### src/rtl/seq_divider.sv
// rtl/seq_divider.sv - signed radix-2 restoring divider, fixed 33-cycle latency
module seq_divider #(
    parameter int WIDTH = 32
) (
    input  logic               clk,
    input  logic               rst_n,
    input  logic               start,
    input  logic [WIDTH-1:0]   input1,
    input  logic [WIDTH-1:0]   input2,
    output logic [2*WIDTH-1:0] output1,
    output logic               busy,
    output logic               done,
    output logic               div_by_zero
);

    localparam logic [1:0] S_IDLE = 2'd0;
    localparam logic [1:0] S_CALC = 2'd1;
    localparam logic [1:0] S_FIX  = 2'd2;
    localparam int CW = $clog2(WIDTH) + 1;

    logic [1:0]         state_q, state_d;
    logic [CW-1:0]      cnt_q, cnt_d;
    logic [WIDTH-1:0]   rem_q, rem_d;
    logic [WIDTH-1:0]   quo_q, quo_d;
    logic [WIDTH-1:0]   dvs_q, dvs_d;
    logic [WIDTH-1:0]   orig_q, orig_d;
    logic               negq_q, negq_d;
    logic               negr_q, negr_d;
    logic               zero_q, zero_d;
    logic [2*WIDTH-1:0] out_q, out_d;
    logic               done_q, done_d;
    logic               dbz_q, dbz_d;

    logic [WIDTH:0]     rem_sh, rem_sub;
    logic [WIDTH-1:0]   q_fix, r_fix;

    // quo_q starts as the dividend magnitude; its bits shift out into rem while quotient bits shift in.
    always_comb begin
        rem_sh  = {rem_q, quo_q[WIDTH-1]};
        rem_sub = rem_sh - {1'b0, dvs_q};
        q_fix   = negq_q ? (~quo_q + 1'b1) : quo_q;
        r_fix   = negr_q ? (~rem_q + 1'b1) : rem_q;

        state_d = state_q;
        cnt_d   = cnt_q;
        rem_d   = rem_q;
        quo_d   = quo_q;
        dvs_d   = dvs_q;
        orig_d  = orig_q;
        negq_d  = negq_q;
        negr_d  = negr_q;
        zero_d  = zero_q;
        out_d   = out_q;
        done_d  = 1'b0;
        dbz_d   = dbz_q;

        case (state_q)
            S_IDLE: begin
                if (start) begin
                    negr_d  = input1[WIDTH-1];
                    negq_d  = input1[WIDTH-1] ^ input2[WIDTH-1];
                    quo_d   = input1[WIDTH-1] ? (~input1 + 1'b1) : input1;
                    dvs_d   = input2[WIDTH-1] ? (~input2 + 1'b1) : input2;
                    orig_d  = input1;
                    zero_d  = (input2 == '0);
                    rem_d   = '0;
                    cnt_d   = '0;
                    state_d = S_CALC;
                end
            end
            S_CALC: begin
                if (!rem_sub[WIDTH]) begin
                    rem_d = rem_sub[WIDTH-1:0];
                    quo_d = {quo_q[WIDTH-2:0], 1'b1};
                end else begin
                    rem_d = rem_sh[WIDTH-1:0];
                    quo_d = {quo_q[WIDTH-2:0], 1'b0};
                end
                cnt_d = cnt_q + 1'b1;
                if (cnt_q == CW'(WIDTH - 1)) begin
                    state_d = S_FIX;
                end
            end
            S_FIX: begin
                out_d   = zero_q ? {orig_q, {WIDTH{1'b1}}} : {r_fix, q_fix};
                dbz_d   = zero_q;
                done_d  = 1'b1;
                state_d = S_IDLE;
            end
            default: state_d = S_IDLE;
        endcase
    end

    always_ff @(posedge clk or negedge rst_n) begin
        if (!rst_n) begin
            state_q <= S_IDLE;
            cnt_q   <= '0;
            rem_q   <= '0;
            quo_q   <= '0;
            dvs_q   <= '0;
            orig_q  <= '0;
            negq_q  <= 1'b0;
            negr_q  <= 1'b0;
            zero_q  <= 1'b0;
            out_q   <= '0;
            done_q  <= 1'b0;
            dbz_q   <= 1'b0;
        end else begin
            state_q <= state_d;
            cnt_q   <= cnt_d;
            rem_q   <= rem_d;
            quo_q   <= quo_d;
            dvs_q   <= dvs_d;
            orig_q  <= orig_d;
            negq_q  <= negq_d;
            negr_q  <= negr_d;
            zero_q  <= zero_d;
            out_q   <= out_d;
            done_q  <= done_d;
            dbz_q   <= dbz_d;
        end
    end

    assign output1     = out_q;
    assign busy        = (state_q != S_IDLE);
    assign done        = done_q;
    assign div_by_zero = dbz_q;

endmodule
### config.mk
export PLATFORM = ihp-sg13g2
export DESIGN_NAME = seq_divider
export DESIGN_NICKNAME = d
export VERILOG_FILES = /design/src/rtl/seq_divider.sv
export SDC_FILE = /design/constraint.sdc
export NUM_CORES = 1
export LEC_CHECK = 0
export BUFFER_PORTS_ARGS = -buffer_cell sg13g2_buf_2
export CORE_MARGIN = 30
export CORE_UTILIZATION = 54
export CTS_CLUSTER_SIZE = 4
export DETAILED_ROUTE_END_ITERATION = 10
export PLACE_DENSITY_LB_ADDON = 0.1
export SLEW_MARGIN = 20
export SYNTH_ARGS = -nofsm -noshare
export SYNTH_HDL_FRONTEND = slang
export SYNTH_SLANG_ARGS = --single-unit
### constraint.sdc
create_clock -name clk -period 1.9 [get_ports clk]
set_input_delay 0.095 -clock clk [delete_from_list [all_inputs] [get_ports clk]]
set_output_delay 0.095 -clock clk [all_outputs]
set_load 0.01 [all_outputs]
==> run_results.csv, run 1 <==
group,metric,value,unit
status,run_status,"finished with violations",
status,failed_checks,"setup timing",
sta,post-route-period-util,119,%
setup_path,worst_ep_arrival,2.46,ns
die,core_region_area,42200,sq um
pwr,leakagePower,991,nW
drt,drt-initial-drc-count,595,
synthesis,netlist_instances,1576,
drt,avgViaCountPerCell,6.01,
global_routing,metal2_usage,23.0,%
global_routing,globalRoute.busiestLayer,"Metal2",
clock_network,tritoncts.num_buffers,60,
drt,drt_drc_violations_left,0,
setup_path,crit_fanout,8,
sta,final_worst_setup_slack,-0.355,ns
clock_network,tritoncts,"built",
sta,max-slew-margin-rel,80.0,%
global_routing,first_global_vias,12400,
synthesis,yosysWarnings,1,
sta,finalCriticalPeriod,2.26,ns
die,boundaryPins,134,
sta,setup_repair_after_global_routing_missed_its_margin,"true",
sta,report.final.setup_viol,46,
cells_and_area,area.sequential,10000,sq um
placed_design,gpl.final_weighted_congestion,0.539,
synthesis,mapped_area,23200,sq um
die,die_height,267,microns
placed_design,place_hpwl,40200,microns
cells_and_area,filler_cell_count,1955,
pwr,power.ir.vdd_worst,17400,uV
setup_path,worst_path_most_repeated_cell,"buf_2",
global_routing,grt_first_pass_wirelength,81700,microns
flow_run,cap_viol_max_count,0,
die,taps,0,
die,fp.dieArea,71500,sq um
cells_and_area,multiInputGateArea,11800,sq um
global_routing,grt.metal4_usage,0.304,%
drt,pre_antenna_drt_iters,5,
global_routing,grt_start_max_net_pins,9,
synthesis,synth.ff_latch_count,204,
synthesis,postSynthAreaPerCell,14.7,sq um
setup_path,worstSetupStartpointType,"flip-flop",
setup_path,timing.critical_path.slowest_cell_delay,0.23,ns
sta,final-max-slew-violation-count,0,
drt,vias,12400,
hold_path,min_delay_path_depth,3,
sta,tightestPinTransition,0.502,ns
global_routing,antenna_violations_before_repair,1,
drt,drt_antenna_net_count,0,
cells_and_area,post_route_cells_drive_above_1_share,14.5,%
clock_network,clock-sinks,204,
setup_path,critical_path.endpoint_type,"flip-flop",
clock_network,clockBufferDepth,3,
pwr,power_density,829,nW/um^2
cells_and_area,nets_finish,2129,
synthesis,synth.distinct_cells,34,
sta,fin_worst_hold_slack,0.0271,ns
global_routing,globalRouteOverflowTotal,0,
drt,wirelength,51900,microns
setup_path,timing.reg2reg.worst_path_depth,17,
clock_network,htree_num_levels,3,
die,starting_utilization_of_the_core_area,55.0,%
sta,clock_skew,0.0121,ns
sta,timing.final.hold_violations,0,
sta,maxClockFrequency,443,MHz
cells_and_area,area_delta_synth_final,29.8,%
setup_path,setup_crit_path_kind,"reg -> reg",
die,row_count,54,
setup_path,critical_path.cell_chain,"buf_2, nand2b_1, a221oi_1, or4_1, and4_1, a221oi_1, nand4_1, buf_2, nand4_1, nand2_2, a21oi_2, nor4_2, buf_2, buf_8, buf_8, o21ai_1, mux2_1",
setup_path,crit_path_top_delay_cell,"a221oi_1",
clock_network,clock_tree.root_cell,"buf_8",
synthesis,synth_top_flop_cell,"dfrbpq_1",
drt,detail_route.wl_per_cell,25.1,microns
synthesis,synth.yosys.seq_area_share,43.1,%
clock_network,clock_latency,0.33,ns
placed_design,pre_cts_slack,-0.472,ns
setup_path,cp.required,2.11,ns
synthesis,postSynthNetCount,1643,
hold_path,timing.hold.worst.class,"in -> reg",
die,die_w,267,microns
global_routing,grtUsagemetal3,15.2,%
placed_design,io_buffer_count,133,
global_routing,track_usage,9.43,%
clock_network,clk_pin_slew_worst_paths,0.02,ns
sta,fanout_violations,0,
-- flip-flops by register name, summed over array words and instances (netlist names) --
register / count
dvs_q: 32
cnt_q: 6
negq_q: 1
quo_q: 32
output1: 64
state_q: 2
rem_q: 32
zero_q: 1
div_by_zero: 1
done: 1
orig_q: 32
-- stage by stage --
| stage | power, mW | setup TNS, ns | instance area [sq um] | util (%) | cells |
|---|---|---|---|---|---|
| 6_report | 25.0 | -11.42 | 30100 | 71.3 | 2066 |
| 5_1_grt | 26.4 | -23.68 | 30100 | 71.3 | 2066 |
| 4_1_cts | 24.6 | -9.69 | 30000 | 71.1 | 2063 |
| 3_5_place_dp | 17.8 | -17.81 | 26300 | 62.3 | 1945 |
| 3_3_place_gp | 17.5 | -15.07 | 26300 | 62.3 | 1945 |
| 2_1_floorplan | 15.1 | -2.98 | 23300 | - | 1576 |
-- per-layer routing --
metal	vias to the layer above	routed length (microns)
Metal5	-	2
Metal4	2	1670
Metal3	279	23200
Metal2	5628	27000
Metal1	6511	-
-- cell type report --
cell class	count	share of cell area (%)
multi-input cells	1142	39.1
flip-flops and latches	204	33.2
repair buffers	560	16.8
clock buffers	65	9.14
inverters	94	1.70
diodes	1	0.0181
-- cell usage after synthesis, types with 19 or more instances --
cell | instances | area share (%)
a21o_1 | 19 | 1.0
a21oi_1 | 67 | 2.6
a22oi_1 | 69 | 3.2
and2_1 | 24 | 0.94
buf_1 | 115 | 3.6
dfrbpq_1 | 204 | 43
inv_1 | 94 | 2.2
mux2_1 | 30 | 2.3
nand2_1 | 199 | 6.2
nand2b_1 | 37 | 1.4
nand3_1 | 41 | 1.6
nor2_1 | 92 | 2.9
nor2b_1 | 40 | 1.6
nor3_1 | 22 | 0.86
o21ai_1 | 215 | 8.4
or2_1 | 22 | 0.86
or4_1 | 38 | 2.4
xnor2_1 | 75 | 4.7
xor2_1 | 78 | 4.9
-- report_power, final --
| part | total [mW] | internal (mW) | switching [mW] |
|---|---|---|---|
| clock | 6.30 | 4.58 | 1.72 |
| combinational | 9.79 | 4.77 | 5.02 |
| sequential | 8.90 | 8.05 | 0.848 |
-- worst paths after layout --
path / to / start / slack (ns)
worst max-delay path: quo_q[0] / rem_q[3] / -0.36
worst min-delay path: dvs_q[16] / input2[16] / 0.03
worst max register to register: quo_q[0] / rem_q[3] / -0.36
worst min register to register: output1[37] / output1[37] / 0.28
max in group asynchronous: orig_q[24] / rst_n / 1.19
min in group asynchronous: dvs_q[13] / rst_n / 0.10
-- timing repair --
action	4_1_cts	5_1_grt
hold buffers	42	0
setup buffers	12	7
endpoints found under the hold margin	44	0
pin swaps	14	19
endpoints found under the setup margin	47	68
resized for setup	28	17
-- kinds of logic (layout without fill, tap and decap cells) --
| logic type | Yosys count | count (layout) | synth area share [%] |
|---|---|---|---|
| AOI/OAI and AO/OA | 381 | 381 | 16.0 |
| xor gates and xnor gates | 153 | 153 | 9.57 |
| and+or+nand+nor | 578 | 578 | 22.3 |
| other | 0 | 1 | 0 |
| DFF | 204 | 204 | 43.1 |
| buffers and inverters | 230 | 719 | 6.72 |
| muxes | 30 | 30 | 2.35 |
-- placed cells by master, fill, tap and decap left out, types with 38 or more instances in the layout --
cell,synthesis,layout
a21oi_1,67,63
a22oi_1,69,69
buf_1,115,323
buf_16,0,56
buf_2,17,174
dfrbpq_1,204,198
dlygate4sd3_1,0,42
inv_1,94,94
nand2_1,199,198
nand3_1,41,41
nor2_1,92,90
nor2b_1,40,38
o21ai_1,215,215
or4_1,38,38
xnor2_1,75,75
xor2_1,78,78
-- worst max-delay path, delay by kind of cell (launching register included) --
kind,cells,cell delay [ns]
compound gates,4,0.38
buf+inv,5,0.51
flops,1,0.20
mux,1,0.12
simple gates,7,0.90
(Power assumes the default switching activity.)
==> inputs of run 2 (changes only) <==
--- a/config.mk
+++ b/config.mk
@@ -6,11 +6,14 @@
 export NUM_CORES = 1
 export LEC_CHECK = 0
 export BUFFER_PORTS_ARGS = -buffer_cell sg13g2_buf_2
+export CELL_PAD_IN_SITES_DETAIL_PLACEMENT = 0
+export CELL_PAD_IN_SITES_GLOBAL_PLACEMENT = 1
 export CORE_MARGIN = 30
-export CORE_UTILIZATION = 54
+export CORE_UTILIZATION = 43
 export CTS_CLUSTER_SIZE = 4
 export DETAILED_ROUTE_END_ITERATION = 10
 export PLACE_DENSITY_LB_ADDON = 0.1
+export SETUP_SLACK_MARGIN = 0.15
 export SLEW_MARGIN = 20
 export SYNTH_ARGS = -nofsm -noshare
 export SYNTH_HDL_FRONTEND = slang
==> run 2 against run 1 <==
Net effect: the flow still finishes with violations (setup timing); power rose by 2.9%; fmax fell by 1.1%; register-to-register slack got worse by 0.02 ns; setup slack got worse by 0.025 ns; die area rose by 20%; critical path depth rose by 2; combinational power rose by 7%; flip-flop and latch count did not move; count of clock-buffer cells in the layout did not move; largest power group unchanged.
==> run_results.csv, run 2 (same netlist as run 1, synthesis figures left out) <==
group,metric,value,unit
cells_and_area,post_route_cells_drive_above_1_share,16.1,%
hold_path,min_delay_path_depth,3,
pwr,power.ir.vdd_worst,16900,uV
setup_path,timing.critical_path.max_delay_family,"simple AND/OR/NAND/NOR gates",
drt,drt_antenna_net_count,0,
setup_path,crit_path_top_delay_cell,"dfrbpq_2",
placed_design,placed_cells,1962,
hold_path,min_delay_worst_endpoint,"dvs_q[26]",
cells_and_area,area_delta_synth_final,33.6,%
status,run_status,"finished with violations",
pwr,tot_pwr,25.7,mW
sta,max-slew-margin-rel,84.5,%
setup_path,regToRegEndpoint,"rem_q[9]",
cells_and_area,antenna-diode-count,0,
setup_path,timing.critical_path.depth,19,
setup_path,regToRegStartpoint,"dvs_q[6]",
hold_path,min-delay-start,"input2[26]",
setup_path,setup_crit_path_kind,"reg -> reg",
hold_path,timing.hold.worst.class,"in -> reg",
cells_and_area,largest_register_ff_count,64,
drt,drt_drc_violations_left,0,
cells_and_area,multiInputGateArea,11900,sq um
setup_path,worstSetupStartpointType,"flip-flop",
placed_design,io_buffer_count,133,
die,die_height,292,microns
pwr,power_frac_comb,40.9,%
placed_design,place_hpwl,41900,microns
setup_path,crit_fanout,8,
pwr,netSwitchingPower,7.76,mW
drt,avgViaCountPerCell,5.81,
clock_network,htree_num_levels,3,
die,core_region_area,53500,sq um
setup_path,critical_path.endpoint_type,"flip-flop",
status,failed_checks,"setup timing",
setup_path,r2r_setup_slack,-0.38,ns
pwr,clock_group_share_of_total_power,24.5,%
sta,fanout_violations,0,
clock_network,tritoncts.num_buffers,60,
clock_network,tritoncts,"built",
clock_network,clk_pin_slew_worst_paths,0.02,ns
setup_path,cp.required,2.09,ns
sta,maxClockFrequency,439,MHz
die,row_count,61,
sta,report.final.setup_viol,67,
clock_network,clock-sinks,204,
flow_run,cap_viol_max_count,0,
pwr,design_internal_power,17.9,mW
sta,clock_skew,0.0119,ns
clock_network,clock_tree.root_cell,"buf_8",
setup_path,worst_ep_arrival,2.47,ns
pwr,power_density,829,nW/um^2
die,fp.dieArea,85500,sq um
setup_path,worst_path_most_repeated_cell,"buf_2",
global_routing,antenna_violations_before_repair,0,
cells_and_area,final_cell_mix,"buf_1, o21ai_1, dfrbpq_1",
cells_and_area,finalNonFillerCells,2128,
drt,wirelength,53800,microns
drt,detail_route.wl_per_cell,25.3,microns
setup_path,timing.reg2reg.worst_path_depth,19,
setup_path,critical_path.cell_chain,"nor2b_2, nor4_2, buf_2, nand2_2, o21ai_1, buf_2, o21ai_1, nand4_1, buf_2, nand4_1, buf_1, nand2_2, a21oi_2, nor4_2, buf_8, buf_16, buf_8, or4_1, nand3_1",
pwr,power.share.sequential,34.6,%
cells_and_area,filler_cell_count,2903,
drt,drt-initial-drc-count,533,
global_routing,grt_start_max_net_pins,9,
sta,setup_repair_after_global_routing_missed_its_margin,"true",
clock_network,clock_latency,0.33,ns
sta,fin_worst_hold_slack,0.0241,ns
cells_and_area,mostFrequentLayoutCell,"buf_1",
setup_path,timing.critical_path.slowest_cell_delay,0.20,ns
global_routing,grt_first_pass_wirelength,82000,microns
global_routing,globalRouteOverflowTotal,0,
die,taps,0,
sta,final-max-slew-violation-count,0,
global_routing,track_usage,8.01,%
pwr,power.switching_fraction,30.2,%
sta,tightestPinTransition,0.388,ns
sta,post-route-period-util,120,%
die,starting_utilization_of_the_core_area,43.4,%
sta,timing.final.hold_violations,0,
cells_and_area,area.sequential,10000,sq um
cells_and_area,nets_finish,2192,
placed_design,gpl.final_weighted_congestion,0.508,
global_routing,first_global_vias,12600,
sta,finalCriticalPeriod,2.28,ns
setup_path,crit_buf_inv,7,
drt,vias,12400,
pwr,leakagePower,1640,nW
clock_network,clockBufferDepth,3,
drt,pre_antenna_drt_iters,4,
die,die_w,292,microns
die,boundaryPins,134,
sta,final_worst_setup_slack,-0.380,ns
## run 2: cell types whose count changed in the layout (fill, tap and decap cells not counted), sizes merged
cell / before / now
antennanp: 1 / 0
buf: 583 / 645
dlygate4sd3: 42 / 43
## run 2: power by group through the flow
stage	Clock, mW	Combinational (mW)	Sequential, mW
final	6.29	10.5	8.89
after global routing	6.52	11.6	9.05
after global placement	0	9.16	8.88
after CTS	6.34	9.72	8.90
after floorplan	0	6.64	8.50
after detailed placement	0	9.30	8.90
## run 2: how the worst max path moves through the flow
stage | startpoint | end | slack, ns
floorplan | rem_q[5] | output1[63] | -0.16
global placement | rem_q[5] | rem_q[9] | -0.33
detailed placement | quo_q[31] | rem_q[3] | -0.39
CTS | quo_q[31] | rem_q[9] | -0.36
global route | rem_q[0] | output1[45] | -0.58
finish | dvs_q[6] | rem_q[9] | -0.38
## run 2: per-stage QoR
| stage | setup slack, ns | instance area (sq um) | util (%) | TNS (ns) |
|---|---|---|---|---|
| after floorplan | -0.158 | 23400 | - | -3.05 |
| after global placement | -0.329 | 26500 | 49.6 | -13.63 |
| after detailed placement | -0.389 | 26500 | 49.6 | -16.32 |
| after CTS | -0.358 | 30400 | 56.9 | -14.52 |
| after global routing | -0.580 | 31000 | 58.0 | -28.46 |
| final | -0.380 | 31000 | 58.0 | -15.50 |
## run 2: layout make-up
cell class / count / area share, %
Sequential cell: 204 / 32.3
Multi-Input combinational cell: 1142 / 38.5
Inverter: 94 / 1.65
Clock buffer: 65 / 8.88
Timing Repair Buffer: 623 / 18.7
## run 2: metal layers
layer	global-route usage [%]	vias to the layer above	wire (microns)
Metal1	-	6623	-
Metal2	18.8	5575	27900
Metal3	13.6	168	24900
Metal4	0.170	0	1020
Metal5	0	-	0
## run 2: timing repair
item / 4_1_cts / 5_1_grt
hold endpoints to repair: 44 / 3
pin swaps: 34 / 64
setup buffers: 32 / 26
gates resized for setup: 49 / 48
hold buffers: 40 / 3
setup endpoints to repair: 73 / 85
## run 2: worst reg2reg max path, delay by kind of cell, from the launching register on
family	cells	stage delay, ns
and+or+nand+nor	9	0.91
buffers and inverters	7	0.76
DFF	1	0.20
AOI/OAI and AO/OA	3	0.26
==> inputs of run 3 (changes only) <==
--- a/config.mk
+++ b/config.mk
@@ -8,7 +8,6 @@
 export BUFFER_PORTS_ARGS = -buffer_cell sg13g2_buf_2
 export CELL_PAD_IN_SITES_DETAIL_PLACEMENT = 0
 export CELL_PAD_IN_SITES_GLOBAL_PLACEMENT = 1
-export CORE_MARGIN = 30
 export CORE_UTILIZATION = 43
 export CTS_CLUSTER_SIZE = 4
 export DETAILED_ROUTE_END_ITERATION = 10
==> run 3 against run 2 <==
Net effect: the flow still finishes with violations (setup timing); non-clock buffer count down 19; sequential share of layout area grew 0.14 points; setup slack got worse by 0.10 ns; fmax shrank 4.3%; combinational power grew 6%; hold slack worse by 0.011 ns; highest routed layer is now Metal5; clock power about the same; die area shrank 16%; power increased by 2.2%.
==> run_results.csv, run 3 (same netlist as run 1, synthesis figures left out) <==
group,metric,value,unit
clock_network,clockBufferDepth,3,
die,row_count,61,
sta,max-slew-margin-rel,81.0,%
drt,wirelength,51600,microns
cells_and_area,largest_register_ff_count,64,
pwr,netSwitchingPower,7.83,mW
flow_run,cap_viol_max_count,0,
cells_and_area,finish.instance_area,30900,sq um
setup_path,worstSetupStartpointType,"flip-flop",
cells_and_area,final_core_utilization,57.7,%
die,core_region_area,53500,sq um
global_routing,first_global_vias,12500,
sta,clock_skew,0.0143,ns
die,die_w,267,microns
cells_and_area,nets_finish,2173,
clock_network,clock-sinks,204,
global_routing,grt_first_pass_wirelength,80300,microns
placed_design,gpl.final_weighted_congestion,0.502,
global_routing,grt.metal4_usage,0.300,%
pwr,power_density,851,nW/um^2
pwr,power_frac_comb,42.1,%
die,fp.dieArea,71500,sq um
global_routing,globalRoute.busiestLayer,"Metal2",
pwr,clock_group_share_of_total_power,24.1,%
setup_path,critical_path.endpoint_type,"flip-flop",
global_routing,grt_start_max_net_pins,9,
clock_network,tritoncts,"built",
pwr,design_internal_power,18.4,mW
cells_and_area,final_cell_mix,"buf_1, o21ai_1, dfrbpq_1",
sta,final-max-slew-violation-count,0,
hold_path,timing.hold.worst.class,"in -> reg",
clock_network,clk_pin_slew_worst_paths,0.02,ns
setup_path,cp.required,2.11,ns
drt,detail_route.wl_per_cell,24.5,microns
status,run_status,"finished with violations",
clock_network,htree_num_levels,3,
global_routing,antenna_violations_before_repair,0,
sta,post-route-period-util,125,%
placed_design,placed_cells,1959,
sta,fanout_violations,0,
sta,final_worst_setup_slack,-0.483,ns
clock_network,clock_latency,0.34,ns
sta,tightestPinTransition,0.477,ns
cells_and_area,finalNonFillerCells,2109,
placed_design,place_hpwl,40000,microns
drt,metal4_wl_post_dr,1330,microns
drt,drt_drc_violations_left,0,
sta,fin_worst_hold_slack,0.0127,ns
drt,pre_antenna_drt_iters,4,
placed_design,placed_area,26500,sq um
drt,metal3_wirelength,23600,microns
setup_path,crit_fanout,4,
drt,drt_antenna_net_count,0,
sta,setup_repair_after_global_routing_missed_its_margin,"true",
clock_network,clock_tree.root_cell,"buf_8",
pwr,power.ir.vdd_worst,25800,uV
drt,avgViaCountPerCell,5.82,
pwr,leakagePower,1640,nW
clock_network,tritoncts.num_buffers,60,
status,failed_checks,"setup timing",
sta,timing.final.hold_violations,0,
drt,drt-initial-drc-count,519,
sta,maxClockFrequency,420,MHz
drt,vias,12300,
die,boundaryPins,134,
pwr,power.switching_fraction,29.8,%
cells_and_area,area_delta_synth_final,33.0,%
sta,finalCriticalPeriod,2.38,ns
setup_path,worst_ep_arrival,2.59,ns
cells_and_area,post_route_cells_drive_above_1_share,15.5,%
setup_path,setup_crit_path_kind,"reg -> reg",
drt,metal2_routed_wirelength_after_detailed_routing,26700,microns
global_routing,metal2_usage,22.1,%
global_routing,track_usage,9.30,%
die,die_height,267,microns
global_routing,globalRouteOverflowTotal,0,
cells_and_area,mostFrequentLayoutCell,"buf_1",
placed_design,pre_cts_slack,-0.441,ns
global_routing,grtUsagemetal3,15.5,%
sta,report.final.setup_viol,55,
die,taps,0,
die,starting_utilization_of_the_core_area,43.4,%
pwr,power.share.sequential,33.9,%
placed_design,io_buffer_count,133,
cells_and_area,antenna-diode-count,0,
[run 3: cell types whose count changed in the layout (fill, tap and decap cells not counted), sizes merged]
| cell | delta |
|---|---|
| dlygate4sd3 | -5 |
| buf | -14 |
[run 3: layer usage]
metal / vias to the layer above / part of all wire (%)
Metal3: 200 / 46
Metal4: 2 / 2.6
Metal2: 5489 / 52
Metal5: - / 0.016
Metal1: 6578 / -
[run 3: final cells by class]
| cell class | count | area [sq um] |
|---|---|---|
| clock buffers | 65 | 2750 |
| repair buffers | 604 | 5700 |
| multi-input cells | 1142 | 11900 |
| fillers | 2930 | 22600 |
| flip-flops and latches | 204 | 10000 |
| inverters | 94 | 513 |
[run 3: final timing paths]
kind                              from          end  slack (ns)  cells after the start
max                           dvs_q[6]    rem_q[19]       -0.48                     24
min                         input1[12]   orig_q[12]        0.01                      2
max reg2reg                   dvs_q[6]    rem_q[19]       -0.48                     24
min reg2reg                output1[56]  output1[56]        0.28                      2
max in group asynchronous        rst_n     rem_q[7]        1.16                      4
min in group asynchronous        rst_n    quo_q[27]        0.06                      1
[run 3: worst max-delay path, stage by stage (launching register included)]
cell,delay [ns]
dfrbpq_2,0.19
nor2b_2,0.08
buf_2,0.08
nor4_2,0.14
buf_2,0.12
nand2_1,0.06
o21ai_1,0.16
a221oi_1,0.12
buf_1,0.09
buf_1,0.06
buf_2,0.07
buf_2,0.07
buf_2,0.07
buf_2,0.07
buf_1,0.06
buf_1,0.06
buf_1,0.06
buf_1,0.06
buf_1,0.07
nand2_2,0.03
o21ai_1,0.06
buf_1,0.08
xnor2_1,0.14
or4_1,0.21
nand3_1,0.05
[run 3: per-stage QoR]
stage / TNS (ns) / power, mW
6_report: -14.98 / 26.3
5_1_grt: -26.73 / 27.7
4_1_cts: -12.89 / 25.3
3_5_place_dp: -17.55 / 18.2
3_3_place_gp: -16.39 / 18.1
2_1_floorplan: -3.05 / 15.1
[run 3: power by group through the flow]
| stage | sequential [mW] | clock, mW | combinational (mW) |
|---|---|---|---|
| 6_report | 8.89 | 6.32 | 11.1 |
| 5_1_grt | 9.05 | 6.55 | 12.1 |
| 4_1_cts | 8.91 | 6.36 | 10.0 |
| 3_5_place_dp | 8.92 | 0 | 9.31 |
| 3_3_place_gp | 8.90 | 0 | 9.16 |
| 2_1_floorplan | 8.50 | 0 | 6.64 |
[run 3: timing repair]
action	in CTS	in global routing
pin swaps	40	57
hold buffers	37	1
hold endpoints to repair	40	1
gates resized for setup	40	51
setup buffers	34	13
setup endpoints to repair	71	81
